## src/rtl/cic_comb_decim.sv

```systemverilog
// CIC decimator back end: runtime-ratio decimation of the integrator stream
// followed by N pipelined comb sections running at the decimated rate.
module cic_comb_decim #(
  parameter int DATA_WIDTH = 16,
  parameter int N_STAGES   = 3,
  parameter int DIFF_DELAY = 1,
  parameter int R_WIDTH    = 8,
  parameter int OUT_SHIFT  = 0
) (
  input  logic                  clk,
  input  logic                  rst_n,
  input  logic                  en,
  input  logic [DATA_WIDTH-1:0] in,
  input  logic [R_WIDTH-1:0]    decim_r,
  output logic                  out_valid,
  output logic [DATA_WIDTH-1:0] out
);

  logic [R_WIDTH-1:0]    phase;
  logic [R_WIDTH-1:0]    phase_last;
  logic                  accept;
  logic                  acc_valid;
  logic [DATA_WIDTH-1:0] acc_data;

  logic [N_STAGES:0][DATA_WIDTH-1:0] x_bus;
  logic [N_STAGES:0]                 v_bus;

  // Ratios 0 and 1 both collapse to pass-through, so the last phase is 0.
  assign phase_last = (decim_r == '0) ? '0 : decim_r - R_WIDTH'(1);
  assign accept     = en && (phase == '0);

  // ">=" rather than "==" so a ratio lowered mid-count wraps instead of locking up.
  always_ff @(posedge clk or negedge rst_n) begin
    if (!rst_n) begin
      phase <= '0;
    end else if (en) begin
      phase <= (phase >= phase_last) ? '0 : phase + R_WIDTH'(1);
    end
  end

  always_ff @(posedge clk or negedge rst_n) begin
    if (!rst_n) begin
      acc_valid <= 1'b0;
      acc_data  <= '0;
    end else begin
      acc_valid <= accept;
      if (accept) begin
        acc_data <= in;
      end
    end
  end

  assign x_bus[0] = acc_data;
  assign v_bus[0] = acc_valid;

  for (genvar k = 0; k < N_STAGES; k++) begin : g_comb
    logic [DATA_WIDTH-1:0]                 y_q;
    logic                                  v_q;
    logic [DIFF_DELAY-1:0][DATA_WIDTH-1:0] hist;

    // Modulo subtraction is intentional: the integrators wrap, the combs undo it.
    always_ff @(posedge clk or negedge rst_n) begin
      if (!rst_n) begin
        y_q  <= '0;
        v_q  <= 1'b0;
        hist <= '0;
      end else begin
        v_q <= v_bus[k];
        if (v_bus[k]) begin
          y_q     <= x_bus[k] - hist[DIFF_DELAY-1];
          hist[0] <= x_bus[k];
          for (int i = 1; i < DIFF_DELAY; i++) begin
            hist[i] <= hist[i-1];
          end
        end
      end
    end

    assign x_bus[k+1] = y_q;
    assign v_bus[k+1] = v_q;
  end

  // The last comb register doubles as the output register; it only changes on a strobe.
  assign out_valid = v_bus[N_STAGES];
  assign out      = $signed(x_bus[N_STAGES]) >>> OUT_SHIFT;

endmodule

```

## config.mk

```make
export PLATFORM = asap7
export DESIGN_NAME = cic_comb_decim
export DESIGN_NICKNAME = d
export VERILOG_FILES = /design/src/rtl/cic_comb_decim.sv
export SDC_FILE = /design/constraint.sdc
export NUM_CORES = 1
export LEC_CHECK = 0
export ABC_AREA = 1
export BUFFER_PORTS_ARGS = -buffer_cell BUFx2_ASAP7_75t_R
export CAP_MARGIN = 20
export CORE_UTILIZATION = 30
export CORNER = TC
export DETAILED_ROUTE_END_ITERATION = 12
export GPL_TIMING_DRIVEN = 1
export PLACE_DENSITY = 0.47
export SKIP_LAST_GASP = 1
export SLEW_MARGIN = 10
export SYNTH_ARGS = -nofsm -noshare
export SYNTH_HDL_FRONTEND = slang
export SYNTH_SLANG_ARGS = --single-unit
```

## constraint.sdc

```tcl
# times in ps, capacitances in fF
create_clock -name clk -period 310 [get_ports clk]
set_input_delay 46.5 -clock clk [delete_from_list [all_inputs] [get_ports clk]]
set_output_delay 46.5 -clock clk [all_outputs]
set_load 2 [all_outputs]
```

After elaboration in Yosys (flattened, before gate mapping) --
Index checks and enable logic that the tools add are counted.
Operators by class: reduce and logical (&&, ||, !) cells 3, $lt $le $gt $ge 1, $add $sub $neg 5, muxes and demuxes 2
Operators by type and width (count):
- 16-bit subtractor | 3
- 8-bit zero test | 2
- 8-bit two-way mux | 2
- 8-bit by 1-bit adder with 8-bit output (second input constant) | 1
- 8-bit greater-or-equal comparator | 1
- 8-bit by 1-bit subtractor with 8-bit output (second input constant) | 1
- 1-bit logical AND | 1
Word-level totals: word-level logic and storage cells 23, bits in registers 124, output and inout port bits 17, input port bits 27

Logic depth before layout (Yosys ltp) --
Gate-level depths: netlist of run 1.
word-level depth 4, mapped depth 11, depth with buffers taken out 11

Worst setup path after synthesis of run 1 --
No wires, ideal clock.
path type register to register, start register g_comb[0].y_q[0], end register g_comb[1].y_q[10], setup slack -3.7 ps, stages on the path, launching flop included 12, data required time 283.0 ps, data arrival time 286.7 ps, setup time 27.0 ps, buffers on the path 0, clock period less this slack 313.7 ps, cells stage by stage DFFASRHQNx1 INVx2 NOR2x2 FAx1 OAI21x1 AOI21x1 AOI21x1 NOR3x1 INVx1 NAND2x1 XNOR2x2 OAI21x1
Between the ends: longest elaborated chain between the ends 1
Ends and longest elaborated chain:
- start, declared | RTL line 57 | logic [DATA_WIDTH-1:0] y_q;
- start signal, assigned | RTL line 70 | y_q <= x_bus[k] - hist[DIFF_DELAY-1];
- 16-bit subtractor | RTL line 70
- end signal, assigned | RTL line 70
- end, declared | RTL line 57
No other way between the ends. A chain may end at the register's enable or synchronous reset.

Final worst setup path of run 1 --
start register g_comb[0].y_q[0], end register g_comb[1].y_q[12]
The elaborated chain is that of the path after synthesis.

==> results by group, run 1 <==
Floorplan
  • Boundary pin count: 44
  • Core Region: between 300 and 400 um2
  • Initial core utilization: 0.304
  • Die area: approximately 480 um2
  • Die W: between 20 and 25 um
  • Num rows: 73
  • Die H: between 20 and 25 um

Yosys
  • Seq/Total Area, Yosys: 0.396
  • Distinct cells, synth: 34
  • Post-synthesis simple-gate area fraction: 0.198
  • Synth async-reset ratio: 1.00
  • Syn Area/Cell: about 0.14 um2
  • Post-synthesis register bit count: 124
  • Cell with the most instances after synthesis: NOR2x1
  • Main synth FF type: DFFASRHQNx1
  • Synth top cells by count: 130 x NOR2x1, 125 x INVx1, 124 x DFFASRHQNx1, 113 x AO21x1, 61 x AOI21x1
  • Post-synthesis cell count: approximately 880
  • XOR/XNOR Fraction of Synth Area: 0.112
  • Cell Area, Synth: ~120 um2
  • Largest family of logic cells by synthesized area: compound AO/OA/AOI/OAI gates
  • Syn. warnings: 1
  • Compound-Gate Fraction of Synth Area: 0.213
  • Cell taking the most area after synthesis: DFFASRHQNx1
  • Top cells by area, synth: DFFASRHQNx1 40%, NOR2x1 9.6%, AO21x1 8.3%, AOI21x1 6.0%, XOR2x2 5.8%
  • Adder-Cell Fraction of Synth Area: 0.0118
  • Share of Yosys cell area claimed by the top area cell type: 0.396

Clock network
  • Post-CTS resize count: 0
  • H-Tree Depth: 4
  • Clock root buffer: BUFx4
  • Clock Tree Buf Depth: 2
  • Worst skew pair latency: ~86 ps
  • CTS tree: built
  • Clock-pin transition on the worst setup and hold timing paths: 16 ps
  • TritonCTS buffer count: 17
  • CTS Sinks: ~120

Setup path
  • FF-to-FF setup slack: between 2 and 2.5 ps
  • Req. time, crit path: 371 ps
  • WP data arrival: 369 ps
  • Critical Path Sink Type: flop
  • Worst-case reg-to-reg path depth: 11
  • Crit Reg-Reg Endpoint: g_comb[1].y_q[12]
  • Crit Path Max Fanout: 3
  • Crit path cell chain: INVx2 -> NOR2x2 -> FAx1 -> OAI21x1 -> AOI21x1 -> AOI21x1 -> BUFx3 -> OAI21x1 -> AOI21x1 -> XOR2x2 -> OAI21x1
  • Crit path largest cell delay: between 60 and 70 ps
  • Worst setup path class: flop to flop
  • Crit path launch: g_comb[0].y_q[0]
  • Cell at the slowest stage of the critical path: DFFASRHQNx1
  • Worst setup path endpoint: g_comb[1].y_q[12]
  • CP Launch Type: flop
  • RR Startpoint: g_comb[0].y_q[0]

STA
  • Final WS setup: ~2.1 ps
  • Final setup vio count: 0
  • Fmax: about 3.2 GHz
  • Fin. Hold Viols: 0
  • Max-slew violations: 0
  • Tmin final: around 310 ps
  • Max-Slew Margin vs Limit: 0.588
  • Worst-Margin Slew: about 130 ps
  • Worst hold margin: ~2.0 ps
  • Fin crit share: 0.993
  • Worst clock skew: 6.14 ps
  • Unrepaired setup endpoints after global routing: true

Layout
  • Final Instance Area: about 140 um2
  • Nets: ~1200
  • Fraction of layout cells with a size suffix above 1: 0.280
  • Synthesis-to-layout area growth: 19.6%
  • Inserted Diodes: 0
  • Fill cell count: roughly 2000

Route
  • Initial drt markers: between 100 and 150
  • Final WL: ~1.9 mm
  • Residual DRC: 0
  • WL/cell: 1.50 um
  • Pre-antenna DRT Iters: 3
  • Avg Vias per Cell: between 5 and 6
  • DRT antenna net count: 0
  • Routed via count: approximately 7300

Power
  • Sw frac: 0.424
  • Cell area power density: roughly 28000 nW/um2
  • Peak VDD IR: 0.00592 V
  • Part of the power in registers: 0.236
  • Clock power frac: 0.127
  • Leak pwr: about 94 nW
  • Pint: ~2.3 mW
  • P_sw: about 1.7 mW
  • Total power: roughly 3.9 mW
  • Comb pwr share: 0.637

Placement
  • GPL Wtd Cong: approximately 0.55
  • Placed cell area: around 130 um2
  • DP HPWL: 1.46 mm
  • # port buffers: 43
  • Pre-CTS setup slack: about 1.2 ps

Run
  • Max cap viols: 0

Hold path
  • Min-delay worst type: input port to asynchronous set/reset pin

Global routing
  • First-pass GRT wire length: between 3 and 4 mm
  • GRT Util Overall: 0.0514
  • Largest net degree at the start of global routing: 40
  • Vias in the first global route: around 6900
  • GRT Residual Overflow: 0

Status
  • Status: completed
==> how the worst min path moves through the flow <==
stage | from | end | slack, ps
floorplan | rst_n | acc_data[0] | 25
global placement | rst_n | out[15] | 62
detailed placement | rst_n | out[15] | 62
CTS | rst_n | out[11] | 2
global route | rst_n | out[11] | 1
finish | rst_n | out[11] | 2
==> sequential cells by signal, summed over array words and instances, names as in the netlist <==
| signal | cells |
|---|---|
| acc_data | 16 |
| g_comb.v_q | 2 |
| out | 16 |
| acc_valid | 1 |
| g_comb.hist | 48 |
| g_comb.y_q | 32 |
| out_valid | 1 |
| phase | 8 |
==> routing by layer <==
layer	track usage	up-vias	wire length (um)
M3	0.0989	120	920
M2	0.124	4075	899
M7	0	-	0
M6	0	0	0
M5	0.0128	0	29
M1	-	3107	-
M4	0.0163	30	71
==> stage by stage <==
| step | util | setup TNS (ps) | instances |
|---|---|---|---|
| 3_3_place_gp | 0.342 | 0 | 1206 |
| 6_report | 0.364 | 0 | 1280 |
| 5_1_grt | 0.364 | -27.7 | 1280 |
| 3_5_place_dp | 0.342 | 0 | 1206 |
| 2_1_floorplan | - | -3.69 | 998 |
| 4_1_cts | 0.362 | -2.44 | 1273 |
==> cell type report <==
cell class                 count  area, um2  area share
clock buffer                  21       4.10      0.0289
clock inverter                11       1.21     0.00852
inverter                     135       6.07      0.0427
multi-input combinational    588       63.4       0.447
sequential                   124       47.0       0.331
tap                          146       4.26      0.0300
tie                          124       5.42      0.0382
timing repair buffer         131       10.5      0.0740
==> worst max-delay path, delay by kind of cell (launching register included) <==
family          cells  cell delay (ps)
simple gates        1               13
compound gates      6              103
xor+xnor            1               28
flops               1               65
buf+inv             2               41
fa+ha+maj           1               32
==> power groups by stage <==
stage          clock network (mW)  registers (mW)  logic (mW)
2_1_floorplan                   0           0.947        2.18
3_3_place_gp                    0           0.941        2.49
3_5_place_dp                    0           0.943        2.49
4_1_cts                     0.516           0.934        2.51
5_1_grt                     0.531           0.947        2.66
6_report                    0.502           0.929        2.51
==> cell families after synthesis <==
logic type,Yosys count
AOI/OAI and AO/OA,244
xor gates and xnor gates,82
adders and majority gates,9
buffers and inverters,162
DFF,124
other,1
and+or+nand+nor,253
==> cells in the final DEF (no fill, tap or decap), types with 2 or more instances in the layout <==
cell           n
NOR3x1         3
XOR2x1         6
DFFASRHQNx1  124
OAI21x1       42
XOR2x2        43
INVx1        124
AND4x1         2
OAI22x1        4
BUFx8          3
AO22x1         3
MAJx2          6
INVx4          3
NOR2x1       130
FAx1           3
INVx3          4
TIEHIx1      124
INVx6          2
BUFx3         51
BUFx2         77
OR3x1          6
XNOR2x2       30
AO21x1       113
XNOR2x1        3
AOI22x1        4
BUFx6f         3
AOI21x1       61
BUFx10        17
INVx2         11
OR2x2         13
NAND2x2        5
AND2x4         2
AND2x2        18
NAND2x1       58
NOR2x2         8
AND3x1         6
OA21x2        15
==> repair_timing <==
action / in CTS / in global routing
setup endpoints to repair: 1 / 6
setup buffers: 0 / 7
endpoints found under the hold margin: 45 / 0
hold buffers: 35 / 0
pin swaps: 0 / 1
No activity file was read; power rests on OpenSTA's default activity.
==> run 2: changes to the inputs <==
--- a/config.mk
+++ b/config.mk
@@ -7,12 +7,12 @@
 export LEC_CHECK = 0
 export ABC_AREA = 1
 export BUFFER_PORTS_ARGS = -buffer_cell BUFx2_ASAP7_75t_R
-export CAP_MARGIN = 20
 export CORE_UTILIZATION = 30
 export CORNER = TC
+export CTS_CLUSTER_DIAMETER = 50
 export DETAILED_ROUTE_END_ITERATION = 12
 export GPL_TIMING_DRIVEN = 1
-export PLACE_DENSITY = 0.47
+export PLACE_DENSITY = 0.54
 export SKIP_LAST_GASP = 1
 export SLEW_MARGIN = 10
 export SYNTH_ARGS = -nofsm -noshare
==> results by group, run 2 (synthesis results as in run 1) <==
Route
  • DRT antenna net count: 0
  • Top sig layer: M5
  • Final WL: around 1.8 mm
  • Routed wl M4: slightly above 80 um
  • Initial drt markers: around 120
  • WL/cell: between 1 and 1.5 um
  • Avg Vias per Cell: between 5 and 6
  • Residual DRC: 0
  • Pre-antenna DRT Iters: 3
  • Routed via count: about 7300
  • M2 wire length: ~840 um
  • M3 WL: 879 um

Clock network
  • CTS tree: built
  • Clock-pin transition on the worst setup and hold timing paths: 17 ps
  • H-Tree Depth: 4
  • Worst skew pair latency: roughly 85 ps
  • CTS Sinks: around 120
  • Clock root buffer: BUFx4
  • TritonCTS buffer count: 17
  • Clock Tree Buf Depth: 2

Floorplan
  • Die area: about 480 um2
  • Initial core utilization: 0.304
  • Die W: 21.9 um
  • Die H: around 22 um
  • Core Region: between 300 and 400 um2
  • Num rows: 73
  • Boundary pin count: 44

Layout
  • Fin util: 0.363
  • Most frequent cells in the layout: 130 x NOR2x1, 124 x INVx1, 124 x DFFASRHQNx1, 124 x TIEHIx1, 113 x AO21x1
  • Nets: between 1000 and 1500
  • Synthesis-to-layout area growth: 19.3%
  • Top reg by flops: g_comb.hist
  • Non-Filler Instances: 1276
  • Register area: approximately 47 um2
  • Top flop regs: g_comb.hist (48), g_comb.y_q (32)
  • Fill cell count: slightly below 2000
  • Commonest non-fill, non-tap cell in the layout: NOR2x1
  • Multi-input combinational cell area: about 63 um2
  • Largest register FFs: between 40 and 50
  • Inserted Diodes: 0
  • Fraction of layout cells with a size suffix above 1: 0.277

Setup path
  • WP data arrival: 371 ps
  • Crit Path Max Fanout: 3
  • CP Launch Type: flop
  • RR Startpoint: g_comb[0].y_q[0]
  • Crit path launch: g_comb[0].y_q[0]
  • Worst setup path class: flop to flop
  • Req. time, crit path: roughly 370 ps
  • Critical Path Sink Type: flop

Power
  • Leak pwr: between 90 and 100 nW
  • Total power: between 3 and 4 mW
  • Cell area power density: between 20000 and 30000 nW/um2
  • Peak VDD IR: 0.00634 V

Global routing
  • GRT Util Overall: 0.0495
  • GRT Residual Overflow: 0
  • First-pass GRT wire length: ~3.2 mm
  • Largest net degree at the start of global routing: 71
  • Vias in the first global route: between 6000 and 7000

STA
  • Fin crit share: 1.00
  • Worst-Margin Slew: 162 ps
  • Final WS setup: -0.341 ps
  • Final setup vio count: 1
  • Fmax: about 3.2 GHz
  • Fin. Hold Viols: 1
  • Unrepaired setup endpoints after global routing: true
  • Tmin final: between 300 and 400 ps
  • Max-slew violations: 0
  • Worst hold margin: -0.258 ps
  • Max-Slew Margin vs Limit: 0.494
  • Worst clock skew: around 5.5 ps

Placement
  • DP HPWL: between 1 and 1.5 mm
  • # placed instances: around 1200
  • GPL Wtd Cong: around 0.54
  • # port buffers: 43
  • Pre-CTS setup slack: 0.618 ps

Status
  • Status: finished, violations left
  • Failing checks: hold timing, setup timing

Run
  • Max cap viols: 0

Hold path
  • Min-delay worst type: input port to asynchronous set/reset pin
run 2: metrics by stage:
| step | setup TNS [ps] | area [um2] |
|---|---|---|
| 2_1_floorplan | -3.69 | 124 |
| 4_1_cts | -4.00 | 141 |
| 5_1_grt | -28.3 | 142 |
| 3_5_place_dp | 0 | 133 |
| 6_report | -0.341 | 142 |
| 3_3_place_gp | 0 | 133 |
run 2: worst max-delay path: stages, from the launching register on:
cell and delay (ps):
DFFASRHQNx1 65, INVx2 18, NOR2x2 15, FAx1 33, OAI21x1 23, AOI21x1 20
AOI21x1 20, NOR3x1 18, INVx1 12, NAND2x1 12, XNOR2x2 36, OAI21x1 11
run 2: metal layers:
layer	vias to the layer above	global-route usage
M5	0	0.0121
M1	3098	-
M7	-	0
M6	0	0
M3	150	0.0958
M2	3981	0.118
M4	29	0.0162
run 2: layout make-up:
cell class                 count  share of cell area
inverter                     135              0.0428
sequential                   124               0.332
timing repair buffer         127              0.0717
tie                          124              0.0383
tap                          146              0.0301
multi-input combinational    588               0.448
clock buffer                  21              0.0293
clock inverter                11             0.00834
run 2: what timing repair did:
action,4_1_cts,5_1_grt
cloned,0,0
pin swaps,0,8
setup buffers,0,11
resized for setup,0,0
setup endpoints to repair,1,5
hold buffers,35,0
hold endpoints to repair,38,0
run 2: path summary, 6_finish.rpt:
kind / endpoint / slack [ps] / depth (start not counted)
min: g_comb[1].hist[1] / -0.3 / 3
max in group asynchronous: g_comb[0].hist[11] / 253 / 3
min in group clk: phase[0] / 14 / 4
min reg2reg: g_comb[0].hist[15] / 66 / 1
max: g_comb[1].y_q[10] / -0.3 / 11
max reg2reg: g_comb[1].y_q[10] / -0.3 / 11
run 2: power by group:
part | switching, mW | internal, mW
combinational | 1.25 | 1.25
sequential | 0.201 | 0.728
clock | 0.211 | 0.293
total | 1.67 | 2.27
==> run 3: changes to the inputs <==
--- a/config.mk
+++ b/config.mk
@@ -7,6 +7,7 @@
 export LEC_CHECK = 0
 export ABC_AREA = 1
 export BUFFER_PORTS_ARGS = -buffer_cell BUFx2_ASAP7_75t_R
+export CORE_ASPECT_RATIO = 0.7
 export CORE_UTILIZATION = 30
 export CORNER = TC
 export CTS_CLUSTER_DIAMETER = 50
==> results by group, run 3 (synthesis results as in run 1) <==
Status
  • Status: completed

Placement
  • DP HPWL: between 1 and 1.5 mm
  • Pre-CTS setup slack: a little over 3 ps
  • GPL Wtd Cong: approximately 0.53
  • Placed cell area: about 130 um2
  • # port buffers: 43

STA
  • Worst clock skew: approximately 7.5 ps
  • Max-slew violations: 0
  • Fin crit share: 0.990
  • Fin. Hold Viols: 0
  • Setup tns final: 0 ps
  • Fmax: 3.26 GHz
  • Worst-Margin Slew: between 100 and 150 ps
  • Max-Slew Margin vs Limit: 0.552
  • Unrepaired setup endpoints after global routing: true
  • Final WS setup: 3.14 ps
  • Final setup vio count: 0
  • Tmin final: 307 ps

Layout
  • Synthesis-to-layout area growth: 19.7%
  • Fraction of layout cells with a size suffix above 1: 0.270
  • Top flop regs: g_comb.hist (48), g_comb.y_q (32)
  • Commonest non-fill, non-tap cell in the layout: NOR2x1
  • Register area: roughly 47 um2
  • Nets: approximately 1100
  • Largest register FFs: 48
  • Top reg by flops: g_comb.hist
  • Multi-input combinational cell area: approximately 63 um2
  • Fill cell count: approximately 1900
  • Most frequent cells in the layout: 130 x NOR2x1, 124 x INVx1, 124 x DFFASRHQNx1, 124 x TIEHIx1, 113 x AO21x1
  • Final Instance Area: about 140 um2
  • Inserted Diodes: 0

Setup path
  • WP data arrival: between 300 and 400 ps
  • FF-to-FF setup slack: between 3 and 4 ps
  • Worst setup path class: flop to flop
  • Critical Path Sink Type: flop
  • CP Launch Type: flop
  • RR Startpoint: g_comb[0].y_q[0]
  • Worst-case reg-to-reg path depth: 11
  • Req. time, crit path: between 300 and 400 ps
  • Crit Reg-Reg Endpoint: g_comb[1].y_q[10]
  • Crit Path Max Fanout: 3

Power
  • Total power: ~4 mW
  • Leak pwr: 95.8 nW
  • Peak VDD IR: 0.00673 V
  • Cell area power density: ~29000 nW/um2

Hold path
  • Worst Hold Depth: 3
  • WHS Endpoint: acc_data[7]
  • Min-delay worst type: input port to flop
  • Hold Crit Start: in[7]

Clock network
  • Worst skew pair latency: 79 ps
  • Clock root buffer: BUFx8
  • TritonCTS buffer count: 17
  • Clock-pin transition on the worst setup and hold timing paths: around 13 ps
  • Post-CTS resize count: 0
  • CTS Sinks: 124
  • CTS tree: built
  • Clock Tree Buf Depth: 2
  • H-Tree Depth: 4

Global routing
  • GRT Util Overall: 0.0513
  • GRT Residual Overflow: 0
  • First-pass GRT wire length: roughly 3.2 mm
  • Vias in the first global route: about 6700
  • Largest net degree at the start of global routing: 64

Floorplan
  • Die area: roughly 480 um2
  • Num rows: 61
  • Initial core utilization: 0.304
  • Die H: between 15 and 20 um
  • Core Region: between 300 and 400 um2
  • Boundary pin count: 44
  • Die W: 25.8 um

Route
  • WL/cell: 1.55 um
  • Final WL: approximately 1.9 mm
  • Pre-antenna DRT Iters: 3
  • Residual DRC: 0
  • Initial drt markers: around 140
  • Routed via count: about 7400
  • DRT antenna net count: 0
  • Avg Vias per Cell: between 5 and 6

Run
  • Max cap viols: 0
==> run 3: changes by cell type in the layout (fill, tap and decap cells not counted), sizes merged <==
cell  change
BUF      -10
INV       -1
==> run 3: metrics by stage <==
stage | hold slack [ps] | instances | utilization
after floorplan | 25.3 | 998 | -
after global placement | 49.9 | 1175 | 0.339
after detailed placement | 49.8 | 1175 | 0.339
after CTS | 0.370 | 1238 | 0.363
after global routing | 2.53 | 1241 | 0.364
final | 5.95 | 1241 | 0.364
==> run 3: how the worst max path moves through the flow <==
stage,startpoint,to,slack (ps),cells after the start
3_5_place_dp,g_comb[0].y_q[0],g_comb[1].y_q[10],3,11
2_1_floorplan,g_comb[0].y_q[0],g_comb[1].y_q[10],-4,11
3_3_place_gp,g_comb[0].y_q[0],g_comb[1].y_q[10],5,11
6_report,g_comb[0].y_q[0],g_comb[1].y_q[10],3,11
5_1_grt,g_comb[0].y_q[0],g_comb[1].y_q[10],-11,11
4_1_cts,g_comb[0].y_q[0],g_comb[1].y_q[10],-2,11
==> run 3: area by class of cell <==
class,count,share of cell area
multi-input combinational,588,0.446
clock buffer,22,0.0434
tap,122,0.0250
clock inverter,10,0.00811
inverter,135,0.0427
timing repair buffer,116,0.0656
tie,124,0.0382
sequential,124,0.331
==> run 3: worst max-delay path: stages, from the launching register on <==
cell and delay (ps):
DFFASRHQNx1 64, INVx2 18, NOR2x2 14, FAx1 32, OAI21x1 23, AOI21x1 19, AOI21x1 20, NOR3x1 18
INVx1 12, NAND2x1 12, XNOR2x2 36, OAI21x1 11
==> run 3: what timing repair did <==
action	4_1_cts	5_1_grt
setup buffers	0	3
endpoints found under the hold margin	25	0
hold buffers	31	0
endpoints found under the setup margin	1	2
pin swaps	0	1
==> run 3: report_power, final <==
group          internal, mW  total (mW)  switching (mW)  leakage, nW
Combinational          1.22        2.48            1.26         64.7
Sequential            0.729       0.935           0.206         20.3
Clock                 0.434       0.678           0.244         10.8
==> run 3: routing by layer <==
metal	part of all wire	vias up	GRT usage	routed length, um
M1	-	3079	-	-
M2	0.52	4117	0.141	1000
M3	0.41	192	0.0830	780
M4	0.053	35	0.0164	102
M5	0.020	0	0.0148	38
M6	0	0	0	0
M7	0	-	0	0
